## config.mk

```make
export PLATFORM = ihp-sg13g2
export DESIGN_NAME = bit_serializer
export DESIGN_NICKNAME = d
export VERILOG_FILES = /design/src/rtl/bit_serializer.sv
export SDC_FILE = /design/constraint.sdc
export NUM_CORES = 1
export LEC_CHECK = 0
export CAP_MARGIN = 20
export CORE_MARGIN = 24
export CORE_UTILIZATION = 40
export CTS_BUF_LIST = sg13g2_buf_16
export DETAILED_ROUTE_END_ITERATION = 16
export DONT_BUFFER_PORTS = 1
export MAX_ROUTING_LAYER = Metal4
export PLACE_DENSITY = 0.63
export SYNTH_ARGS = -nofsm -noshare
export SYNTH_HDL_FRONTEND = slang
export SYNTH_SLANG_ARGS = --single-unit
```

## constraint.sdc

```tcl
create_clock -name clk -period 1.1 [get_ports clk]
set_input_delay 0.055 -clock clk [delete_from_list [all_inputs] [get_ports clk]]
set_output_delay 0.055 -clock clk [all_outputs]
set_load 0.02 [all_outputs]
```

## src/rtl/bit_serializer.sv

```systemverilog
// ---------------------------------------------------------------------------
// bit_serializer
//
// Parallel-to-serial front end for the serial sequence detectors. It accepts
// WIDTH-bit words over a valid/ready handshake and shifts them out one bit
// per clock, MSB-first by default. A one-word holding register lets
// back-to-back words stream with no idle bit between them. This keeps
// patterns that span a word boundary visible to the downstream detector.
//
// Parameters:
//   WIDTH      word width in bits (>= 2)
//   MSB_FIRST  1: bit WIDTH-1 leaves first, 0: bit 0 leaves first
//   IDLE_BIT   level driven on dout while no word is being shifted
//
// Ports:
//   clk         rising-edge clock
//   rst         asynchronous, active-high reset
//   in_valid    upstream word valid
//   in_data     upstream word, held stable while in_valid && !in_ready
//   in_ready    a word can be accepted this cycle
//   dout        serial bit (registered)
//   dout_valid  dout carries a word bit this cycle (registered)
//   word_done   final bit of a word is on dout this cycle
//   busy        shifter or holding register occupied
// ---------------------------------------------------------------------------
module bit_serializer #(
    parameter int WIDTH     = 8,
    parameter bit MSB_FIRST = 1'b1,
    parameter bit IDLE_BIT  = 1'b0
) (
    input  logic             clk,
    input  logic             rst,
    input  logic             in_valid,
    input  logic [WIDTH-1:0] in_data,
    output logic             in_ready,
    output logic             dout,
    output logic             dout_valid,
    output logic             word_done,
    output logic             busy
);

    localparam int              CNT_W    = $clog2(WIDTH);
    localparam logic [CNT_W-1:0] LAST_CNT = CNT_W'(WIDTH - 1);

    typedef enum logic {
        IDLE  = 1'b0,
        SHIFT = 1'b1
    } state_t;

    state_t             state_q, state_d;
    logic [WIDTH-1:0]   shift_q, shift_d;
    logic [WIDTH-1:0]   hold_q, hold_d;
    logic               hold_valid_q, hold_valid_d;
    logic [CNT_W-1:0]   cnt_q, cnt_d;
    logic               dout_q, dout_d;
    logic               dout_valid_q, dout_valid_d;

    logic               accept;
    logic [WIDTH-1:0]   shift_adv;

    // Ready drops during reset so nothing is accepted while the block is
    // being cleared.
    assign in_ready = !rst && !hold_valid_q;
    assign accept   = in_valid && in_ready;

    // The shifter always presents the bit currently on dout at its output
    // end. Advancing moves the next bit into that position.
    assign shift_adv = MSB_FIRST ? (shift_q << 1) : (shift_q >> 1);

    // NOTE: every signal written here gets a default first. A path that
    // leaves a signal unassigned would otherwise infer a latch.
    always_comb begin
        state_d      = state_q;
        shift_d      = shift_q;
        hold_d       = hold_q;
        hold_valid_d = hold_valid_q;
        cnt_d        = cnt_q;

        unique case (state_q)
            IDLE: begin
                // Bypass load: hold is always empty in IDLE.
                if (accept) begin
                    state_d = SHIFT;
                    shift_d = in_data;
                    cnt_d   = '0;
                end
            end

            SHIFT: begin
                if (cnt_q == LAST_CNT) begin
                    // Last bit leaving. The held word has priority. A new
                    // accept cannot coincide with it because in_ready is low.
                    if (hold_valid_q) begin
                        shift_d      = hold_q;
                        hold_valid_d = 1'b0;
                        cnt_d        = '0;
                    end else if (accept) begin
                        shift_d = in_data;
                        cnt_d   = '0;
                    end else begin
                        state_d = IDLE;
                        shift_d = '0;
                        cnt_d   = '0;
                    end
                end else begin
                    shift_d = shift_adv;
                    cnt_d   = cnt_q + 1'b1;
                    if (accept) begin
                        hold_d       = in_data;
                        hold_valid_d = 1'b1;
                    end
                end
            end

            default: begin
                state_d = IDLE;
            end
        endcase

        // dout is registered, so it is taken from the next shifter contents.
        dout_valid_d = (state_d == SHIFT);
        if (state_d == SHIFT) begin
            dout_d = MSB_FIRST ? shift_d[WIDTH-1] : shift_d[0];
        end else begin
            dout_d = IDLE_BIT;
        end
    end

    // NOTE: sequential state uses non-blocking assignments only. Other
    // processes then see pre-edge values regardless of evaluation order.
    always_ff @(posedge clk or posedge rst) begin
        if (rst) begin
            state_q      <= IDLE;
            shift_q      <= '0;
            hold_q       <= '0;
            hold_valid_q <= 1'b0;
            cnt_q        <= '0;
            dout_q       <= IDLE_BIT;
            dout_valid_q <= 1'b0;
        end else begin
            state_q      <= state_d;
            shift_q      <= shift_d;
            hold_q       <= hold_d;
            hold_valid_q <= hold_valid_d;
            cnt_q        <= cnt_d;
            dout_q       <= dout_d;
            dout_valid_q <= dout_valid_d;
        end
    end

    assign dout       = dout_q;
    assign dout_valid = dout_valid_q;
    assign word_done  = dout_valid_q && (cnt_q == LAST_CNT);
    assign busy       = (state_q == SHIFT) || hold_valid_q;

endmodule
```

### After elaboration in Yosys (flattened, before gate mapping)

Index checks and enable logic that the tools add are counted.
W data, S select, Z words.

| storage, ports and cells | value |
|---|---|
| bits in read-only memories | 0 |
| latch bits | 0 |
| RAM bits | 0 |
| flip-flop bits (word level) | 22 |
| memories | 0 |

| cells by class | value |
|---|---|
| shift operators | 0 |
| divide/modulo/power cells | 0 |
| multiply operators | 0 |
| $lt $le $gt $ge | 0 |
| bitwise operators | 2 |
| add/sub/neg operators | 1 |
| reduce and logical (&&, ||, !) cells | 9 |
| equal/unequal tests | 2 |
| multiplexer cells | 15 |

Operators by type and width:

| kind | count |
|---|---|
| $mux W8 | 4 |
| $pmux W8 S2 | 1 |
| $mux W1 | 6 |
| $mux W3 | 2 |
| $pmux W3 S2 | 1 |
| $add A3 B1 Y3 const B | 1 |
| $eq A3 B3 Y1 const B | 1 |
| $logic_and A1 B1 Y1 | 3 |
| $reduce_and A3 Y1 | 1 |
| $logic_not A1 Y1 | 2 |
| $ne A2 B2 Y1 const B | 1 |
| $not A1 Y1 | 2 |
| $pmux W1 S2 | 1 |
| $reduce_and A2 Y1 | 1 |
| $reduce_bool A2 Y1 | 1 |
| $logic_or A1 B1 Y1 | 1 |

### Logic depth before layout (Yosys ltp)

| logic depth | value |
|---|---|
| word-level depth | 8 |
| mapped depth | 5 |
| gate-level depth less buffers | 4 |

### Worst setup path after synthesis

Ideal clock, no wire load.

| path | value |
|---|---|
| path kind | register -> register |
| from | reg dout_valid (netlist name) |
| to | reg hold_q[6] |
| setup slack | 123 ps |
| required time | 982 ps |
| stages on the path, launching flop included | 6 |
| setup time | 118 ps |
| data arrival time | 859 ps |
| path through | dfrbpq_1 -> buf_4 -> inv_2 -> nor2_2 -> nand2_2 -> mux2_1 |

RTL lines:

| element | RTL line | text |
|---|---|---|
| to (signal assigned) | 143 | `hold_q <= hold_d;` |
| to (decl) | 52 | `logic [WIDTH-1:0] hold_q, hold_d;` |

==> run_results.csv <==
group,metric,value,unit
setup_path,worstPathRequired,1.11,ns
route,dr.pass1.iters,4,
synthesis,netlist_area,1830,um^2
floorplan,dieArea,13400,um^2
timing,timing.final.crit_share,0.959,
setup_path,worst_path_dominant_cell_family,"simple AND/OR/NAND/NOR gates",
floorplan,rows,17,
power,power.density,1630,nW/um^2
timing,fmax,0.948,GHz
synthesis,yosysSeqAreaShare,0.563,
synthesis,synthesis.nets,108,
hold_path,worstHoldPathType,"in -> reg",
cts,cts_buffer_depth,2,
cts,cts_tree,"done",
synthesis,synth_seq_cells,21,
route,via_per_inst,6.78,
route,wl_metal2,1.70,mm
power,internal-power,0.00258,W
timing,fin_setup_tns,0,ns
timing,rsz0062_at_grt,"no",
timing,fin_skew,0.000996,ns
power,clkPwrFrac,0.266,
timing,max-slew-margin-rel,0.901,
route,drt_wl_total,3.30,mm
setup_path,endpoint_kind,"register",
cts,path_clk_slew,0.02,ns
setup_path,cp_max_fo,8,
floorplan,die_x,116,um
finish,area_delta_synth_final,15.2,%
setup_path,arrival,1.07,ns
cts,cts_hold_buf,0,
finish,drive_gt1_frac,0.0885,
route,drc,0,
cts,cts_max_level,2,
job,maxCapViolCount,0,
cts,cts_setup_buffers,0,
finish,antenna_cells,0,
power,p_seq_frac,0.509,
route,wl_metal3,1.51,mm
synthesis,ys_types,22,
route,vias,766,
global_routing,grt_pass1_vias,789,
timing,tightest_slew,0.248,ns
timing,final-setup-viol-count,0,
global_routing,track_usage,0.0486,
floorplan,pin_count,16,
cts,cts_resized,0,
global_routing,grt_antenna_before_repair,0,
setup_path,path_cells,"inv_2 > nor2_2 > nand2_2 > mux2_1",
synthesis,syn-mean-instance-area,18.9,um^2
setup_path,cpPeakStageDelay,0.25,ns
finish,nets,123,
global_routing,grt_pass1_wl,5.08,mm
synthesis,yosys_warnings,1,
power,switching_power,0.000862,W
timing,finalCriticalPeriod,1.06,ns
cts,cts_root_buffer,"buf_16",
synthesis,synthDominantCellAreaShare,0.563,
power,switching_share,0.251,
finish,final_common_cell,"dfrbpq_1",
timing,maxSlewViolCount,0,
timing,whs,0.0561,ns
route,wire_per_inst,29.2,um
timing,drv_fanout,0,
route,ant_nets,0,
setup_path,cp_slowest_cell,"dfrbpq_1",
power,pwr-share-comb,0.225,
floorplan,taps,0,
cts,clk_latency,0.13,ns
synthesis,synth_area_leaders,"dfrbpq_1 56%, mux2_1 8.9%, o21ai_1 5.0%",
status,run_status,"complete, no violations",
placement,port-buffer-count,0,
timing,hold_viol_final,0,
setup_path,crit_type,"reg -> reg",
cts,cts_sinks,21,
global_routing,grt_max_degree,9,
floorplan,die_height,116,um
route,drt-initial-drc-count,34,
power,vdd_drop_max,9.99,mV
synthesis,synth_top_area_cell,"dfrbpq_1",
setup_path,cp_num_buf_inv,1,
synthesis,syn_inst,97,
cts,cts_inserted_buffers,5,
placement,place.gp.congestion,0.589,
placement,place_hpwl,2.53,mm
route,wl_metal4,86,um
global_routing,overflow,0,
power,p_leak,151,nW
floorplan,initial_utilization,0.424,
setup_path,cp-start-kind,"register",
finish,final_cell_mix,"21 x dfrbpq_1, 10 x nand2_1, 10 x nor2_1, 10 x o21ai_1, 10 x buf_1",
floorplan,coreArea,4320,um^2
## power by group through the flow
stage,combinational (W),sequential (W),clock [W]
floorplan,0.000602,0.00171,0
global placement,0.000741,0.00175,0
detailed placement,0.000761,0.00175,0
CTS,0.000774,0.00175,0.000928
global route,0.000866,0.00178,0.000959
finish,0.000775,0.00175,0.000914
## routing by layer
layer   share of wire  GRT usage  vias to the layer above
Metal1              -          -                      389
Metal3           0.46     0.0572                       12
Metal4          0.026    0.00239                        0
Metal2           0.51     0.0837                      365
Metal5              0          -                        -
## Yosys cell counts, drive strengths merged
cell type	count
a21o	3
mux2	9
a21oi	4
inv	5
nor2b	2
and3	1
nor2	11
xnor2	1
buf	2
nand2	11
and2	6
dfrbpq	21
a22oi	4
o21ai	10
a221oi	5
nand2b	1
nand3	1
## final timing paths
kind / end / from / slack, ns / depth (start not counted)
min: hold_q[6]$_DFFE_PP0P_ / in_data[6] / 0.06 / 1
min reg2reg: shift_q[4]$_DFFE_PP0P_ / shift_q[4]$_DFFE_PP0P_ / 0.28 / 2
max: hold_q[4]$_DFFE_PP0P_ / dout_valid$_DFF_PP0_ / 0.04 / 4
max in group asynchronous: hold_q[3]$_DFFE_PP0P_ / rst / 0.68 / 2
max reg2reg: hold_q[4]$_DFFE_PP0P_ / dout_valid$_DFF_PP0_ / 0.04 / 4
min in group asynchronous: shift_q[0]$_DFFE_PP0P_ / rst / 0.12 / 1
## kinds of logic (layout without fill, tap and decap cells)
family / count (synthesis) / count (layout) / synth area share
buffers and inverters: 7 / 23 / 0.0367
DFF: 21 / 21 / 0.563
xor gates and xnor gates: 1 / 1 / 0.00794
and+or+nand+nor: 33 / 33 / 0.150
muxes: 9 / 9 / 0.0893
AOI/OAI and AO/OA: 26 / 26 / 0.154
## through the flow
stage / cell area [um^2] / setup WS (ns) / cells / total power [W] / utilization
final: 2110 / 0.0449 / 113 / 0.00344 / 0.488
after detailed placement: 1860 / 0.0920 / 105 / 0.00251 / 0.432
after global routing: 2110 / 0.00256 / 113 / 0.00360 / 0.488
after CTS: 2110 / 0.0732 / 113 / 0.00345 / 0.488
after floorplan: 1830 / 0.123 / 97 / 0.00231 / -
after global placement: 1860 / 0.134 / 105 / 0.00249 / 0.432
## flip-flops by register name, indices dropped and copies added, names as in the netlist
| name | flops |
|---|---|
| dout | 1 |
| dout_valid | 1 |
| cnt_q | 3 |
| hold_valid_q | 1 |
| hold_q | 8 |
| shift_q | 7 |
## area by class of cell
cell class / instances / area (um^2)
clock buffer: 5 / 227
clock inverter: 3 / 16.3
fill: 250 / 2210
inverter: 5 / 29.0
multi-input combinational: 69 / 733
sequential: 21 / 1030
timing repair buffer: 10 / 72.6
Note: power is estimated with default switching activity, not from simulation.
